**config.mk**
```make
export PLATFORM = ihp-sg13g2
export DESIGN_NAME = bram_fault_injector
export DESIGN_NICKNAME = d
export VERILOG_FILES = /design/src/rtl/bram_fault_injector.sv
export SDC_FILE = /design/constraint.sdc
export NUM_CORES = 1
export LEC_CHECK = 0
export BUFFER_PORTS_ARGS = -buffer_cell sg13g2_buf_2
export CELL_PAD_IN_SITES_DETAIL_PLACEMENT = 1
export CELL_PAD_IN_SITES_GLOBAL_PLACEMENT = 2
export CORE_ASPECT_RATIO = 0.7
export CORE_MARGIN = 20
export CORE_UTILIZATION = 30
export CTS_CLUSTER_SIZE = 4
export DETAILED_ROUTE_END_ITERATION = 6
export GPL_TIMING_DRIVEN = 0
export PLACE_DENSITY_LB_ADDON = 0.1
export SYNTH_ARGS = -nofsm -noshare
export SYNTH_HDL_FRONTEND = slang
export SYNTH_SLANG_ARGS = --single-unit
```
**constraint.sdc**
```tcl
create_clock -name clk -period 1.9 [get_ports clk]
set_clock_uncertainty 0.1 [all_clocks]
set_input_delay 0.095 -clock clk [delete_from_list [all_inputs] [get_ports clk]]
set_output_delay 0.095 -clock clk [all_outputs]
set_load 0.01 [all_outputs]
```
**src/rtl/bram_fault_injector.sv**
```systemverilog
// bram_fault_injector: owns the data BRAM port and flips or sets one bit of one word.
// Optional post-write verify read is enabled by defining FI_READBACK_EN.
module bram_fault_injector #(
    parameter int          ADDR_WIDTH   = 12,
    parameter logic [31:0] MEM_BASE     = 32'h0000_0000,
    parameter int          READ_LATENCY = 1
) (
    input  logic                  clk,
    input  logic                  rst,
    input  logic                  memory_fault_enable,
    input  logic [31:0]           memory_target_addr,
    input  logic [4:0]            memory_target_bit,
    input  logic                  memory_fault_type,
    output logic                  inj_req,
    input  logic                  inj_gnt,
    output logic                  bram_en,
    output logic [3:0]            bram_we,
    output logic [ADDR_WIDTH-1:0] bram_addr,
    output logic [31:0]           bram_wdata,
    input  logic [31:0]           bram_rdata,
    output logic                  inj_busy,
    output logic                  inj_done,
    output logic                  inj_error,
    output logic [31:0]           old_word,
    output logic [31:0]           new_word,
    output logic [7:0]            drop_count
);

    typedef enum logic [3:0] {
        S_IDLE, S_ERR, S_REQ, S_READ, S_WAIT,
        S_WRITE, S_VREAD, S_VWAIT, S_DONE
    } state_e;

    state_e                state_q, state_d;
    logic [ADDR_WIDTH-1:0] idx_q, idx_d;
    logic [4:0]            bit_q, bit_d;
    logic                  type_q, type_d;
    logic [1:0]            wcnt_q, wcnt_d;
    logic [31:0]           old_q, old_d;
    logic [31:0]           new_q, new_d;
    logic [7:0]            drop_q, drop_d;
`ifdef FI_READBACK_EN
    logic                  vfail_q, vfail_d;
`endif

    // Word offset from the BRAM base; byte-lane bits are ignored.
    logic [29:0] off_w;
    logic        below_w, over_w, wait_last_w;
    logic [31:0] mask_w;
    logic        unused_lsb;

    assign unused_lsb  = ^memory_target_addr[1:0];
    assign off_w       = memory_target_addr[31:2] - MEM_BASE[31:2];
    assign below_w     = memory_target_addr[31:2] < MEM_BASE[31:2];
    assign over_w      = |off_w[29:ADDR_WIDTH];
    assign wait_last_w = (wcnt_q == 2'(READ_LATENCY - 1));
    assign mask_w      = 32'h1 << bit_q;

    assign old_word   = old_q;
    assign new_word   = new_q;
    assign drop_count = drop_q;

    // State and datapath registers.
    always_ff @(posedge clk or posedge rst) begin
        if (rst) begin
            state_q <= S_IDLE;
            idx_q   <= '0;
            bit_q   <= '0;
            type_q  <= 1'b0;
            wcnt_q  <= '0;
            old_q   <= '0;
            new_q   <= '0;
            drop_q  <= '0;
`ifdef FI_READBACK_EN
            vfail_q <= 1'b0;
`endif
        end else begin
            state_q <= state_d;
            idx_q   <= idx_d;
            bit_q   <= bit_d;
            type_q  <= type_d;
            wcnt_q  <= wcnt_d;
            old_q   <= old_d;
            new_q   <= new_d;
            drop_q  <= drop_d;
`ifdef FI_READBACK_EN
            vfail_q <= vfail_d;
`endif
        end
    end

    // Next-state logic and Moore outputs of the read-modify-write sequence.
    always_comb begin
        state_d    = state_q;
        idx_d      = idx_q;
        bit_d      = bit_q;
        type_d     = type_q;
        wcnt_d     = wcnt_q;
        old_d      = old_q;
        new_d      = new_q;
        drop_d     = drop_q;
`ifdef FI_READBACK_EN
        vfail_d    = vfail_q;
`endif
        inj_req    = 1'b0;
        bram_en    = 1'b0;
        bram_we    = 4'h0;
        bram_addr  = '0;
        bram_wdata = '0;
        inj_busy   = (state_q != S_IDLE);
        inj_done   = 1'b0;
        inj_error  = 1'b0;

        if (inj_busy && memory_fault_enable && drop_q != 8'hFF) begin
            drop_d = drop_q + 8'd1;
        end

        unique case (state_q)
            S_IDLE: begin
                if (memory_fault_enable) begin
                    idx_d   = off_w[ADDR_WIDTH-1:0];
                    bit_d   = memory_target_bit;
                    type_d  = memory_fault_type;
                    state_d = (below_w || over_w) ? S_ERR : S_REQ;
                end
            end
            S_ERR: begin
                inj_error = 1'b1;
                state_d   = S_IDLE;
            end
            S_REQ: begin
                inj_req = 1'b1;
                if (inj_gnt) state_d = S_READ;
            end
            S_READ: begin
                inj_req   = 1'b1;
                bram_en   = 1'b1;
                bram_addr = idx_q;
                wcnt_d    = '0;
                state_d   = S_WAIT;
            end
            S_WAIT: begin
                inj_req = 1'b1;
                wcnt_d  = wcnt_q + 2'd1;
                if (wait_last_w) begin
                    old_d   = bram_rdata;
                    new_d   = type_q ? (bram_rdata | mask_w)
                                     : (bram_rdata ^ mask_w);
                    state_d = S_WRITE;
                end
            end
            S_WRITE: begin
                inj_req    = 1'b1;
                bram_en    = 1'b1;
                bram_we    = 4'hF;
                bram_addr  = idx_q;
                bram_wdata = new_q;
`ifdef FI_READBACK_EN
                state_d    = S_VREAD;
`else
                state_d    = S_DONE;
`endif
            end
`ifdef FI_READBACK_EN
            S_VREAD: begin
                inj_req   = 1'b1;
                bram_en   = 1'b1;
                bram_addr = idx_q;
                wcnt_d    = '0;
                state_d   = S_VWAIT;
            end
            S_VWAIT: begin
                inj_req = 1'b1;
                wcnt_d  = wcnt_q + 2'd1;
                if (wait_last_w) begin
                    vfail_d = (bram_rdata != new_q);
                    state_d = S_DONE;
                end
            end
`endif
            S_DONE: begin
                inj_done = 1'b1;
`ifdef FI_READBACK_EN
                inj_error = vfail_q;
`endif
                state_d  = S_IDLE;
            end
            default: state_d = S_IDLE;
        endcase
    end

endmodule

```
**ihp-sg13g2_excerpts/config.mk**
```make
# From ihp-sg13g2/config.mk (excerpt)
# A value set with ?= is a default, which the design's own settings replace.
export DONT_USE_CELLS += \
sg13g2_lgcp_1 \
sg13g2_sighold \
sg13g2_slgcp_1 \
sg13g2_dfrbp_2
export IO_PLACER_V ?= Metal2
export IO_PLACER_H ?= Metal3
export MIN_ROUTING_LAYER    ?= Metal2
export MAX_ROUTING_LAYER    ?= Metal5
```
**ihp-sg13g2_excerpts/tech.lef**
```lef
# From ihp-sg13g2/lef/sg13g2_tech.lef (excerpt)
LAYER Metal2
  TYPE ROUTING ;
  DIRECTION VERTICAL ;
  PITCH 0.48 ;
  WIDTH 0.20 ;
END Metal2
LAYER Metal3
  TYPE ROUTING ;
  DIRECTION HORIZONTAL ;
  PITCH 0.42 ;
  WIDTH 0.20 ;
END Metal3
LAYER Metal4
  TYPE ROUTING ;
  DIRECTION VERTICAL ;
  PITCH 0.48 ;
  WIDTH 0.20 ;
END Metal4
LAYER Metal5
  TYPE ROUTING ;
  DIRECTION HORIZONTAL ;
  PITCH 0.42 ;
  WIDTH 0.20 ;
END Metal5
# From ihp-sg13g2/lef/sg13g2_stdcell.lef (excerpt)
SITE CoreSite
  CLASS CORE ;
  SIZE 0.48 BY 3.78 ;
END CoreSite
```
**ihp-sg13g2_excerpts/setRC.tcl**
```tcl
# From ihp-sg13g2/setRC.tcl (excerpt)
# Resistance in kohm and capacitance in pF, per um of wire. Final timing uses extracted values instead.
set_layer_rc -layer Metal2 -resistance 2.53519E-03 -capacitance 1.69121E-04
set_layer_rc -layer Metal3 -resistance 1.54329E-03 -capacitance 1.82832E-04
set_layer_rc -layer Metal4 -resistance 6.31424E-04 -capacitance 1.66454E-04
set_layer_rc -layer Metal5 -resistance 6.84051E-04 -capacitance 8.57431E-05
set_wire_rc -signal -resistance 2.07259E-03 -capacitance 1.73072E-04
set_wire_rc -clock -resistance 2.48603E-03 -capacitance 1.44812E-04
```
**ihp-sg13g2_excerpts/cells.lib**
```liberty
/* An excerpt, not the whole library; the values are those that the flow read. Cells: for some kinds
   of gate, the type with the most instances after synthesis (run 1). It also covers part of the
   worst setup path after layout (run 1). Some of that path's arcs have their delay table, with only
   the index points near the path's slews and loads. Where several tables fit an arc's edges, the
   slowest sets its delay; tables that set no delay on this path are left out. Other cells,
   attributes and tables are omitted. */
/* ihp-sg13g2/lib/sg13g2_stdcell_typ_1p20V_25C.lib */
library (sg13g2_stdcell_typ_1p20V_25C) {
  delay_model : table_lookup;
  capacitive_load_unit (1,pf);
  leakage_power_unit : "1pW";
  time_unit : "1ns";
  voltage_unit : "1V";
  nom_temperature : 25;
  nom_voltage : 1.2;
  operating_conditions (sg13g2_stdcell_typ_1p20V_25C) {
    process : 1;
    temperature : 25;
    voltage : 1.2;
  }
  lu_table_template (TIMING_DELAY_7x7ds1) {
    variable_1 : input_net_transition;
    variable_2 : total_output_net_capacitance;
  }
  cell (sg13g2_and2_1) {
    area : 9.072;
    cell_leakage_power : 137.61;
    pin (X) {
      direction : "output";
      function : "(A*B)";
    }
    pin (A) {
      direction : "input";
      capacitance : 0.00254256;
      rise_capacitance : 0.00254437;
      fall_capacitance : 0.00254074;
    }
    pin (B) {
      direction : "input";
      capacitance : 0.00253612;
      rise_capacitance : 0.0025895;
      fall_capacitance : 0.00248274;
    }
  }
  cell (sg13g2_buf_4) {
    area : 14.5152;
    pin (X) {
      direction : "output";
      function : "A";
      timing () {
        related_pin : "A";
        timing_sense : positive_unate;
        timing_type : combinational;
        cell_fall (TIMING_DELAY_7x7ds1) {
          index_1 ("0.0186, 0.0966");
          index_2 ("0.001, 0.0936, 0.156");
          values ( \
            "0.0624446, 0.126646, 0.162059", \
            "0.0998451, 0.165055, 0.200625" \
          );
        }
      }
    }
    pin (A) {
      direction : "input";
      capacitance : 0.00370215;
      rise_capacitance : 0.0038592;
      fall_capacitance : 0.00354511;
    }
  }
  cell (sg13g2_buf_8) {
    area : 23.5872;
    pin (X) {
      direction : "output";
      function : "A";
      timing () {
        related_pin : "A";
        timing_sense : positive_unate;
        timing_type : combinational;
        cell_rise (TIMING_DELAY_7x7ds1) {
          index_1 ("0.0966, 0.174, 0.3294");
          index_2 ("0.001, 0.1872");
          values ( \
            "0.0936785, 0.167695", \
            "0.118276, 0.194256", \
            "0.153844, 0.234287" \
          );
        }
      }
    }
    pin (A) {
      direction : "input";
      capacitance : 0.00856578;
      rise_capacitance : 0.00870885;
      fall_capacitance : 0.00842272;
    }
  }
  cell (sg13g2_dfrbpq_1) {
    area : 48.9888;
    cell_leakage_power : 510.516;
    pin (Q) {
      direction : "output";
      function : "IQ";
      timing () {
        related_pin : "CLK";
        timing_sense : non_unate;
        timing_type : rising_edge;
        cell_fall (TIMING_DELAY_7x7ds1) {
          index_1 ("0.0186, 0.0966, 0.174");
          index_2 ("0.001, 0.0234, 0.039");
          values ( \
            "0.154285, 0.209118, 0.243731", \
            "0.191894, 0.246853, 0.281603", \
            "0.217177, 0.272107, 0.306819" \
          );
        }
      }
    }
    pin (CLK) {
      direction : "input";
      capacitance : 0.00276968;
      rise_capacitance : 0.00296935;
      fall_capacitance : 0.00253673;
    }
    pin (D) {
      direction : "input";
      capacitance : 0.00141962;
      rise_capacitance : 0.00140953;
      fall_capacitance : 0.00142972;
    }
    pin (RESET_B) {
      direction : "input";
      capacitance : 0.00508666;
      rise_capacitance : 0.00509659;
      fall_capacitance : 0.00507838;
    }
    ff (IQ,IQN) {
      clear : "RESET_B'";
      clocked_on : "CLK";
      next_state : "D";
    }
  }
  cell (sg13g2_mux2_1) {
    area : 18.144;
    cell_leakage_power : 246.339;
    pin (X) {
      direction : "output";
      function : "(!S*A0)+(S*A1)";
      timing () {
        related_pin : "S";
        timing_sense : negative_unate;
        timing_type : combinational;
        when : "(A0 * !A1)";
        cell_fall (TIMING_DELAY_7x7ds1) {
          index_1 ("0.0186, 0.0966, 0.174");
          index_2 ("0.001, 0.0234");
          values ( \
            "0.138607, 0.204684", \
            "0.171992, 0.237997", \
            "0.193266, 0.259153" \
          );
        }
      }
    }
    pin (A0) {
      direction : "input";
      capacitance : 0.00278055;
      rise_capacitance : 0.00282301;
      fall_capacitance : 0.00273808;
    }
    pin (A1) {
      direction : "input";
      capacitance : 0.00288461;
      rise_capacitance : 0.0029269;
      fall_capacitance : 0.00284232;
    }
    pin (S) {
      direction : "input";
      capacitance : 0.00505031;
      rise_capacitance : 0.00509659;
      fall_capacitance : 0.00500403;
    }
  }
  cell (sg13g2_nand2b_1) {
    area : 9.072;
    cell_leakage_power : 128.618;
    pin (Y) {
      direction : "output";
      function : "!(!A_N*B)";
    }
    pin (A_N) {
      direction : "input";
      capacitance : 0.00224218;
      rise_capacitance : 0.0022721;
      fall_capacitance : 0.00221226;
    }
    pin (B) {
      direction : "input";
      capacitance : 0.00302537;
      rise_capacitance : 0.00314371;
      fall_capacitance : 0.00290704;
    }
  }
  cell (sg13g2_nor4_2) {
    area : 21.7728;
    pin (Y) {
      direction : "output";
      function : "!(A+B+C+D)";
      timing () {
        related_pin : "C";
        timing_sense : negative_unate;
        timing_type : combinational;
        cell_rise (TIMING_DELAY_7x7ds1) {
          index_1 ("0.0186, 0.0966");
          index_2 ("0.001, 0.0468");
          values ( \
            "0.0914896, 0.366506", \
            "0.115165, 0.392629" \
          );
        }
      }
    }
    pin (A) {
      direction : "input";
      capacitance : 0.00575888;
      rise_capacitance : 0.00569235;
      fall_capacitance : 0.0058254;
    }
    pin (B) {
      direction : "input";
      capacitance : 0.00571716;
      rise_capacitance : 0.00569981;
      fall_capacitance : 0.0057345;
    }
    pin (C) {
      direction : "input";
      capacitance : 0.00567206;
      rise_capacitance : 0.00570015;
      fall_capacitance : 0.00564397;
    }
    pin (D) {
      direction : "input";
      capacitance : 0.00553397;
      rise_capacitance : 0.00571868;
      fall_capacitance : 0.00534926;
    }
  }
  cell (sg13g2_or2_1) {
    area : 9.072;
    pin (X) {
      direction : "output";
      function : "(A+B)";
      timing () {
        related_pin : "B";
        timing_sense : positive_unate;
        timing_type : combinational;
        cell_fall (TIMING_DELAY_7x7ds1) {
          index_1 ("0.0186, 0.0966, 0.174");
          index_2 ("0.001, 0.0234");
          values ( \
            "0.0860163, 0.150795", \
            "0.117977, 0.183621", \
            "0.140645, 0.207804" \
          );
        }
      }
    }
    pin (A) {
      direction : "input";
      capacitance : 0.00246875;
      rise_capacitance : 0.0024593;
      fall_capacitance : 0.00247819;
    }
    pin (B) {
      direction : "input";
      capacitance : 0.00229712;
      rise_capacitance : 0.00234896;
      fall_capacitance : 0.00224527;
    }
  }
}
```
# Word-level counts from Yosys, hierarchy flattened
# Cells that the tools add are included.
# op_classes
bitwise	2
reduce_logical	12
add_sub_neg	2
shift	1
muxes	14
n_eq_ne	10
# op_table
cell	n
$mux W32	2
$or A32 B32 Y32	1
$shl A1 B5 Y32 const A	1
$xor A32 B32 Y32	1
$pmux W4 S5	1
$reduce_or A18 Y1	1
$mux W4	4
$mux W12	1
$add A8 B1 Y8 const B	1
$eq A4 B2 Y1 const B	2
$eq A4 B3 Y1 const B	2
$ne A8 B8 Y1 const B	1
$ne A2 B2 Y1 const B	3
$eq A4 B1 Y1 const B	1
$eq A4 B4 Y1 const B	1
$logic_not A4 Y1	1
$mux W1	4
$pmux W2 S2	1
$reduce_and A2 Y1	2
$reduce_bool A4 Y1	1
$reduce_or A4 Y1	1
$reduce_and A3 Y1	1
$add A2 B1 Y2 const B	1
$logic_and A1 B1 Y1	2
other kinds (4)	4
# word_totals
word_cells	49
regBits	96

# Longest topological paths before layout
# Gate-level depths: netlist (run 1).
# depth
depth_word	4
ltp_mapped	8
mapped_depth_nobuf	5

# Least setup slack after synthesis (run 1)
# OpenSTA, ideal clock, no wires.
# synth_timing
kind	reg2reg
startpoint	register state_q[1]
endpoint	register new_q[10], in the netlist new_word[10]
path_slack_ps	704
setup_ps	122
arrival_time_ps	974
path_buffers	4
path_stages_with_launch	8
t_required_ps	1678
synth_period_minus_slack_ps	1196
cell_sequence	dfrbpq_1 buf_4 or2_1 buf_2 nor4_2 buf_8 buf_8 mux2_1
# synth_via
elab_chain_len	2
# synth_rtl
item	line_no	source
start, declared	34	state_e state_q, state_d;
start signal, assigned	78	state_q <= state_d;
$eq A4 B3 Y1	118	unique case (state_q)
$reduce_and A2 Y1 (no line)	--	
end signal, assigned	84	new_q <= new_d;
end, declared	40	logic [31:0] new_q, new_d;
# Every way passes these cells.
# A chain may end at the register's enable or synchronous reset.

# Worst setup path after layout (run 1)
# layout_timing
startpoint	register state_q[3]
endpoint	register new_q[4], in the netlist new_word[4]
# The elaborated chain is that of the path after synthesis.

# Use of the excerpt's cells after synthesis (run 1)
# synth_cells_by_type
cell_type	n	total_area_um2
mux2_1	115	2086.6
dfrbpq_1	96	4702.9
and2_1	46	417.3
nand2b_1	41	372.0
buf_8	6	141.5
buf_4	5	72.6
nor4_2	2	43.5
or2_1	1	9.1
types not in the excerpt (19)	129	1155.7
total	441	9001.2

# Worst setup path after layout (run 1), arc by arc
# Loads are pin plus wire capacitance. Wire resistance can move a delay away from a plain table lookup.
# layout_path_start
kind	reg2reg
launch_clock_arrival_ns	0.2990
# layout_arcs
cell_type	arc	edges	input_wire_delay_ns	input_transition_ns	output_load_pF	arc_delay_ns	t_out_ns
dfrbpq_1	CLK->Q	rise->fall	0.0000	0.0296	0.0058	0.1714	0.4704
buf_4	A->X	fall->fall	0.0001	0.0274	0.0127	0.0748	0.5452
buf_2	A->X	fall->fall	0.0001	0.0247	0.0401	0.1161	0.6614
or2_1	B->X	fall->fall	0.0004	0.0735	0.0036	0.1161	0.7778
buf_2	A->X	fall->fall	0.0000	0.0301	0.0318	0.1077	0.8855
nor4_2	C->Y	fall->rise	0.0004	0.0607	0.0146	0.1864	1.0723
buf_8	A->X	rise->rise	0.0002	0.1834	0.0191	0.1278	1.2003
buf_4	A->X	rise->rise	0.0001	0.0307	0.0878	0.1472	1.3476
buf_8	A->X	rise->rise	0.0026	0.1022	0.0329	0.1079	1.4582
buf_2	A->X	rise->rise	0.0005	0.0325	0.0720	0.1675	1.6262
mux2_1	S->X	rise->fall	0.0019	0.1527	0.0039	0.1960	1.8240
# layout_path_end
arrival_time_ns	1.8240
t_required_ns	1.9820
path_slack_ns	0.1579

==> impl_metrics.ini, run 1 <==
[routing]
dr.pass1.iters = 4
wl_per_cell_um = 34.76
num_vias = 4196
postRouteAntennaNets = 0
drc = 0
drtIter0Drc = 137
viasPerCell = 5.543
wl_um = 26310

[floorplanning]
die_area_um2 = 45680
die_w_um = 247.0
pin_count = 199
coreArea_um2 = 28870
tap_cells = 0
die_h_um = 184.9
start_util_pct = 31.18
rows = 37

[power_and_ir_drop]
ir_drop_uv = 6068
internal_power_mw = 4.455
seqPwrFrac_pct = 54.5
leakage_nw = 1041
pwr-share-clk_pct = 34.8
power_switching_uw = 946.6
switching_share_pct = 17.52
comb_power_share_pct = 10.8
power_density_nw_per_um2 = 419.5

[synthesis]
syn_area_um2 = 9001
syn_nets = 515
synthTopCellsByArea = dfrbpq_1, mux2_1, and2_1
synth.distinct_cells = 27
ys_seq_elements = 96
netlist_instances = 441
synth.avg_cell_area_um2 = 20.41
ys_seq_area_share_pct = 52.25
yosysTopAreaCell = dfrbpq_1
synth.most_common_cell = mux2_1
synth_commonest_cells = mux2_1, dfrbpq_1, and2_1, nand2b_1, nor2_1
yosys_warnings = 1
ys.flop_type = dfrbpq_1
synth_top_area_share_pct = 52.25

[place]
dp.cells = 677
placed_area_um2 = 11070
gp_congestion = 0.5639
io_buffers = 196
dp_worst_setup_slack_ns = -0.3000
dp_hpwl_um = 21000

[timing]
maxSlewViolCount = 0
min_period_over_period_pct = 91.69
setup_viol = 0
drv_fanout = 1
hold_viol = 0
fin_ws_ns = 0.1579
rsz0062_at_grt = false
min_period_ns = 1.742
fmax_ghz = 0.5740
hold_ws_ns = 0.02189
worstMarginPinSlew_ns = 0.2842
relSlewSlack_pct = 88.67

[global_routing]
grt_overflow = 0
grt_max_degree = 17
grt_pass1_vias = 4783
grt_pass1_wl_um = 38150
grt_use_total_pct = 7.658
antenna_found_initial = 0

[hold_path]
hp-class = in2reg
hold_depth = 5

[cts]
clkSlewWorstSetupHoldPaths_ns = 0.03
cts_tree = done
cts_root_buf = buf_8
h-tree-depth = 4
cts_made_buffers = 17
cts.sinks = 96
clk_latency_ns = 0.30
cts_buffer_depth = 2

[run]
cap_violations = 0

[setup_path]
crit_required_ns = 1.98
reg2regPathDepth = 10
path_max_fanout = 8
crit_arrival_ns = 1.82
crit_type = reg2reg
cp-end-kind = flip-flop
start_kind = flip-flop

[final_layout]
fillCellCount = 1918
antennaDiodeCount = 0
drive_gt1_share_pct = 33.42
multi_input_area_um2 = 3845
fin_area_um2 = 12880
seq_area_um2 = 4703
layoutNonFillerInstCount = 757
syn2layout_area_growth_pct = 43.10
layout.nets = 833

[status]
violations = fanout limit
status = complete, but fails checks
[cell usage in the layout, fill, tap and decap left out, types with 3 or more instances in the layout]
master / instances
buf_8: 9
nand3b_1: 4
nand3_1: 7
nor2_1: 22
buf_1: 44
and2_1: 46
o21ai_1: 5
buf_16: 16
buf_2: 215
nand2_1: 8
dlygate4sd3_1: 58
dfrbpq_1: 96
nand4_1: 4
xnor2_1: 3
nand2b_1: 41
buf_4: 8
nor3_1: 17
inv_1: 10
mux2_1: 115
nor4_1: 10
and4_1: 3
[sequential cells by signal (all words and copies together) (netlist names)]
| signal | count |
|---|---|
| bit_q | 5 |
| drop_count | 8 |
| idx_q | 12 |
| new_word | 32 |
| old_word | 32 |
| state_q | 4 |
| type_q | 1 |
| wcnt_q | 2 |
[through the flow]
stage	util, %	TNS (ns)	power (mW)
after floorplan	-	0	3.252
after global placement	37.35	0	3.453
after detailed placement	38.35	-8.628	3.486
after CTS	44.46	0	5.440
after global routing	44.62	0	5.572
final	44.62	0	5.403
[critical path, stage by stage (launching register included)]
cell and delay, ns:
dfrbpq_1 0.17, buf_4 0.07, buf_2 0.12, or2_1 0.12
buf_2 0.11, nor4_2 0.19, buf_8 0.13, buf_4 0.15
buf_8 0.11, buf_2 0.17, mux2_1 0.20
[per-layer routing]
layer / up-vias / wire length [um] / global-route usage, %
Metal1: 2224 / - / -
Metal3: 22 / 12610 / 13.21
Metal2: 1950 / 13600 / 17.95
Metal4: 0 / 99 / 0
Metal5: - / 0 / 0
[cell families (layout without fill, tap and decap cells)]
family,Yosys count,after routing,share of synthesized area [%]
DFF,96,96,52.25
buffers and inverters,45,361,5.120
xor gates and xnor gates,5,5,0.8063
and+or+nand+nor,171,171,17.70
muxes,115,115,23.18
AOI/OAI and AO/OA,9,9,0.9466
[repair_timing]
item / CTS / global route
hold buffers: 58 / 0
setup buffers: 4 / 4
endpoints found under the setup margin: 76 / 78
resized for setup: 11 / 10
endpoints found under the hold margin: 83 / 0
pin swaps: 1 / 2
[power by group through the flow]
stage / Clock [mW] / Sequential [mW] / Combinational, mW
6_report: 1.88 / 2.94 / 0.583
5_1_grt: 1.98 / 2.95 / 0.640
4_1_cts: 1.90 / 2.94 / 0.593
3_5_place_dp: 0 / 2.97 / 0.519
3_3_place_gp: 0 / 2.97 / 0.483
2_1_floorplan: 0 / 2.97 / 0.285
[path summary, 6_finish.rpt]
kind	start	to	slack, ns
setup / recovery	state_q[3]$_DFFE_PP0P_	new_word[4]$_DFFE_PP0P_	0.16
hold / removal	memory_target_addr[22]	state_q[1]$_DFFE_PP0P_	0.02
setup reg to reg	state_q[3]$_DFFE_PP0P_	new_word[4]$_DFFE_PP0P_	0.16
hold reg to reg	drop_count[3]$_DFFE_PP0P_	drop_count[3]$_DFFE_PP0P_	0.19
max in group asynchronous	rst	new_word[1]$_DFFE_PP0P_	0.96
min in group asynchronous	rst	old_word[20]$_DFFE_PP0P_	0.13
[cell type report]
class                           count  share of cell area (%)
Sequential cell                    96                   36.51
Timing Repair Buffer              301                   24.37
Clock buffer                       17                   5.818
Buffer                             32                   2.972
Multi-Input combinational cell    300                   29.85
Inverter                           11                  0.4789
No activity file was read; power rests on OpenSTA's default activity.
==> run 2, diff against run 1 <==
--- a/config.mk
+++ b/config.mk
@@ -14,7 +14,7 @@
 export CTS_CLUSTER_SIZE = 4
 export DETAILED_ROUTE_END_ITERATION = 6
 export GPL_TIMING_DRIVEN = 0
-export PLACE_DENSITY_LB_ADDON = 0.1
+export PLACE_DENSITY = 0.86
 export SYNTH_ARGS = -nofsm -noshare
 export SYNTH_HDL_FRONTEND = slang
 export SYNTH_SLANG_ARGS = --single-unit
==> constraint.sdc (replaced) <==
create_clock -name clk -period 1.6 [get_ports clk]
set_clock_uncertainty 0.1 [all_clocks]
set_input_delay 0.08 -clock clk [delete_from_list [all_inputs] [get_ports clk]]
set_output_delay 0.08 -clock clk [all_outputs]
set_load 0.01 [all_outputs]
==> run 2 against run 1 <==
The run ends with hold timing, fanout limit unresolved; worst hold slack got worse by 0.023 ns; register-to-register slack worse by 0.06 ns; clock power up 19%; power is 19% higher; sequential power grew 19%; largest cell class unchanged.
==> impl_metrics.ini, run 2 (synthesis gave the netlist of run 1 again) <==
[power_and_ir_drop]
p_total_mw = 6.446
leakage_nw = 1031
power_density_nw_per_um2 = 488.9
ir_drop_uv = 10970

[floorplanning]
coreArea_um2 = 28870
die_area_um2 = 45680
start_util_pct = 31.18
pin_count = 199
rows = 37
tap_cells = 0
die_w_um = 247.0
die_h_um = 184.9

[status]
violations = hold timing, fanout limit
status = complete, but fails checks

[setup_path]
crit_type = in2reg
worst_setup_path_startpoint = memory_target_addr[14]
start_kind = input port
reg2regPathDepth = 9
ff2ff_setup_slack_ns = 0.10
reg2reg_to = new_word[10]$_DFFE_PP0P_
crit_arrival_ns = 1.64
reg2reg_from = state_q[2]$_DFFE_PP0P_
crit_end = state_q[1]$_DFFE_PP0P_
path_max_fanout = 2
cp-end-kind = flip-flop
crit_required_ns = 1.68

[timing]
fmax_ghz = 0.6437
hold_ws_ns = -0.001573
relSlewSlack_pct = 88.68
worstMarginPinSlew_ns = 0.2840
maxSlewViolCount = 0
drv_fanout = 1
hold_viol = 1
rsz0062_at_grt = true
setup_viol = 0
min_period_ns = 1.553
fin_ws_ns = 0.04655
tns_ns = 0
min_period_over_period_pct = 97.09

[routing]
drtIter0Drc = 206
num_vias = 4318
dr.pass1.iters = 4
wl_per_cell_um = 35.61
wl_um = 27310
drc = 0
viasPerCell = 5.630
postRouteAntennaNets = 0

[final_layout]
layout.nets = 843
final_cell_mix = buf_2, mux2_1, dfrbpq_1
drive_gt1_share_pct = 33.64
fin_area_um2 = 13180
final_common_cell = buf_2
fillCellCount = 1884
antennaDiodeCount = 0
syn2layout_area_growth_pct = 46.46

[place]
io_buffers = 196
dp_hpwl_um = 21460
gp_congestion = 0.5847
placed_area_um2 = 11080
dp_worst_setup_slack_ns = -0.5584

[cts]
cts_buffer_depth = 2
cts_tree = done
clk_latency_ns = 0.30
clkSlewWorstSetupHoldPaths_ns = 0.03
cts_made_buffers = 17
cts.sinks = 96
h-tree-depth = 4
cts_root_buf = buf_8

[hold_path]
min_from = memory_target_addr[17]
hp-class = in2reg

[global_routing]
grt_pass1_wl_um = 39570
grt_max_degree = 17
grt_overflow = 0
antenna_found_initial = 0
grt_use_total_pct = 7.876
grt_pass1_vias = 4872

[run]
cap_violations = 0
[run 2: repair_timing]
| item | 4_1_cts | 5_1_grt |
|---|---|---|
| pin swaps | 6 | 5 |
| hold buffers | 60 | 3 |
| resized for setup | 35 | 9 |
| hold endpoints to repair | 88 | 1 |
| setup buffers | 8 | 5 |
| setup endpoints to repair | 112 | 63 |
[run 2: worst min-delay path by stage]
| stage | cells past startpoint | slack, ns | to |
|---|---|---|---|
| finish | 5 | -0.002 | state_q[0]$_DFFE_PP0P_ |
| global placement | 2 | 0.17 | idx_q[4]$_DFFE_PP0P_ |
| detailed placement | 2 | 0.18 | idx_q[3]$_DFFE_PP0P_ |
| global route | 5 | 0.000007 | state_q[0]$_DFFE_PP0P_ |
| CTS | 3 | 0.1 | old_word[23]$_DFFE_PP0P_ |
| floorplan | 2 | 0.09 | drop_count[4]$_DFFE_PP0P_ |
[run 2: routing by layer]
metal,track usage (%),wire length [um],vias up
Metal3,13.10,12380,39
Metal2,19.11,14720,2035
Metal1,-,-,2242
Metal4,0,199,2
Metal5,0,10,-
[run 2: critical path: stages]
cell,delay (ns)
dlygate4sd3_1,0.37
buf_2,0.08
nor2_1,0.04
dlygate4sd3_1,0.38
nand3_1,0.07
dlygate4sd3_1,0.40
o21ai_1,0.09
and3_1,0.13
[run 2: per-stage QoR]
| stage | instances | utilization, % |
|---|---|---|
| after floorplan | 441 | - |
| after global placement | 637 | 37.35 |
| after detailed placement | 678 | 38.38 |
| after CTS | 761 | 45.24 |
| after global routing | 767 | 45.67 |
| final | 767 | 45.67 |
[run 2: area by class of cell]
| class | instances | area, um^2 | area share, % |
|---|---|---|---|
| multi-input combinational | 300 | 3848 | 29.19 |
| timing repair buffer | 311 | 3375 | 25.60 |
| buffer | 32 | 442.7 | 3.358 |
| sequential | 96 | 4705 | 35.69 |
| inverter | 11 | 63.50 | 0.4817 |
| clock buffer | 17 | 749.3 | 5.684 |
[run 2: where the power goes]
part / switching, mW / internal, mW
clock network: 0.738 / 1.50
registers: 0.0755 / 3.42
logic: 0.337 / 0.376
==> run 3, diff against run 2 <==
--- a/config.mk
+++ b/config.mk
@@ -9,7 +9,6 @@
 export CELL_PAD_IN_SITES_DETAIL_PLACEMENT = 1
 export CELL_PAD_IN_SITES_GLOBAL_PLACEMENT = 2
 export CORE_ASPECT_RATIO = 0.7
-export CORE_MARGIN = 20
 export CORE_UTILIZATION = 30
 export CTS_CLUSTER_SIZE = 4
 export DETAILED_ROUTE_END_ITERATION = 6
==> run 3 against run 2 <==
The flow finishes with violations (fanout limit); register-to-register slack improved by 0.02 ns; highest routed layer is now Metal4; worst hold slack improved by 0.089 ns; sequential cell count unchanged; largest cell class unchanged; critical path depth unchanged; sequential power about the same; combinational power decreased by 0.8%.
==> impl_metrics.ini, run 3 (synthesis gave the netlist of run 1 again) <==
[status]
status = complete, but fails checks
violations = fanout limit

[floorplanning]
pin_count = 199
tap_cells = 0
start_util_pct = 31.18
rows = 37
die_area_um2 = 43550
coreArea_um2 = 28870
die_h_um = 179.9
die_w_um = 242.0

[global_routing]
grt_max_degree = 17
grt_overflow = 0
grt_use_total_pct = 8.191
grt_pass1_vias = 4888
grt_pass1_wl_um = 39240
antenna_found_initial = 0

[power_and_ir_drop]
leakage_nw = 1024
power_density_nw_per_um2 = 484.9
ir_drop_uv = 6941

[setup_path]
cp-end-kind = primary output
path_max_fanout = 8
reg2reg_from = bit_q[4]$_DFFE_PP0P_
ff2ff_setup_slack_ns = 0.12
start_kind = flip-flop
reg2regPathDepth = 7
reg2reg_to = new_word[5]$_DFFE_PP0P_
crit_arrival_ns = 1.32
crit_type = reg2out
crit_required_ns = 1.42

[place]
gp_congestion = 0.5476
dp_hpwl_um = 20850
dp_worst_setup_slack_ns = -0.5840
dp.cells = 677
io_buffers = 196

[routing]
viasPerCell = 5.671
postRouteAntennaNets = 0
drc = 0
num_vias = 4378
wl_um = 27270
dr.pass1.iters = 5
wl_per_cell_um = 35.32
drtIter0Drc = 169

[timing]
setup_viol = 0
min_period_over_period_pct = 93.62
maxSlewViolCount = 0
hold_ws_ns = 0.08724
fin_ws_ns = 0.1021
tns_ns = 0
relSlewSlack_pct = 88.36
fmax_ghz = 0.6676
hold_viol = 0
worstMarginPinSlew_ns = 0.2918
drv_fanout = 1
min_period_ns = 1.498

[hold_path]
hp-class = in2async

[cts]
clkSlewWorstSetupHoldPaths_ns = 0.03
cts.sinks = 96
cts_made_buffers = 17
cts_tree = done
clk_latency_ns = 0.30
cts_buffer_depth = 2
h-tree-depth = 4
cts_root_buf = buf_8

[run]
cap_violations = 0

[final_layout]
layoutNonFillerInstCount = 772
drive_gt1_share_pct = 33.68
syn2layout_area_growth_pct = 47.95
postLayoutCoreUtil_pct = 46.13
final_common_cell = buf_2
antennaDiodeCount = 0
final_cell_mix = buf_2, mux2_1, dfrbpq_1
layout.nets = 848
run 3: cell types whose count changed in the layout (fill, tap and decap cells not counted), moves of 3 or more:
cell	before	now
buf_1	49	55
buf_4	10	6
dlygate4sd3_1	62	58
buf_16	18	21
buf_8	16	19
run 3: report_power, final:
| part | internal, mW | switching, mW |
|---|---|---|
| Sequential | 3.42 | 0.0850 |
| Clock | 1.50 | 0.745 |
| Combinational | 0.371 | 0.335 |
| Total | 5.29 | 1.17 |
run 3: per-stage QoR:
stage / cell area, um^2 / total power [mW]
global placement: 10780 / 4.089
detailed placement: 11070 / 4.153
CTS: 13140 / 6.495
finish: 13320 / 6.457
global route: 13320 / 6.660
floorplan: 9003 / 3.862
run 3: layout make-up:
class	count	area [um^2]
Clock buffer	17	749.3
Timing Repair Buffer	316	3467
Sequential cell	96	4705
Fill cell	1879	15550
Multi-Input combinational cell	300	3848
Inverter	11	61.69
Buffer	32	486.3
run 3: worst max path at each step:
| stage | end | slack, ns | cells after the start | from |
|---|---|---|---|---|
| 2_1_floorplan | bit_q[0]$_DFFE_PP0P_ | 0.37 | 1 | rst |
| 3_3_place_gp | old_word[17]$_DFFE_PP0P_ | -0.09 | 2 | rst |
| 3_5_place_dp | old_word[2]$_DFFE_PP0P_ | -0.58 | 10 | state_q[3]$_DFFE_PP0P_ |
| 4_1_cts | bram_wdata[0] | 0.001 | 9 | state_q[3]$_DFFE_PP0P_ |
| 5_1_grt | bram_addr[3] | -0.01 | 8 | state_q[2]$_DFFE_PP0P_ |
| 6_report | bram_wdata[3] | 0.10 | 8 | state_q[1]$_DFFE_PP0P_ |
run 3: per-layer routing:
metal,track usage [%],vias to the layer above,routed length [um]
Metal5,0,-,0
Metal4,0.08257,0,338
Metal2,20.59,2077,15240
Metal3,12.98,47,11690
Metal1,-,2254,-
run 3: timing repair:
action                     in CTS  in global routing
gates resized for setup        34                 20
hold endpoints to repair       87                  0
setup buffers                  12                 11
setup endpoints to repair     111                101
pin swaps                       4                  5
hold buffers                   61                  0
run 3: critical path, cell delays in order (launching register included):
cell and delay, ns:
dfrbpq_1 0.17, buf_4 0.09, or2_2 0.17, nor3_2 0.10
buf_8 0.13, buf_16 0.08, buf_16 0.07, and2_1 0.10
buf_2 0.09
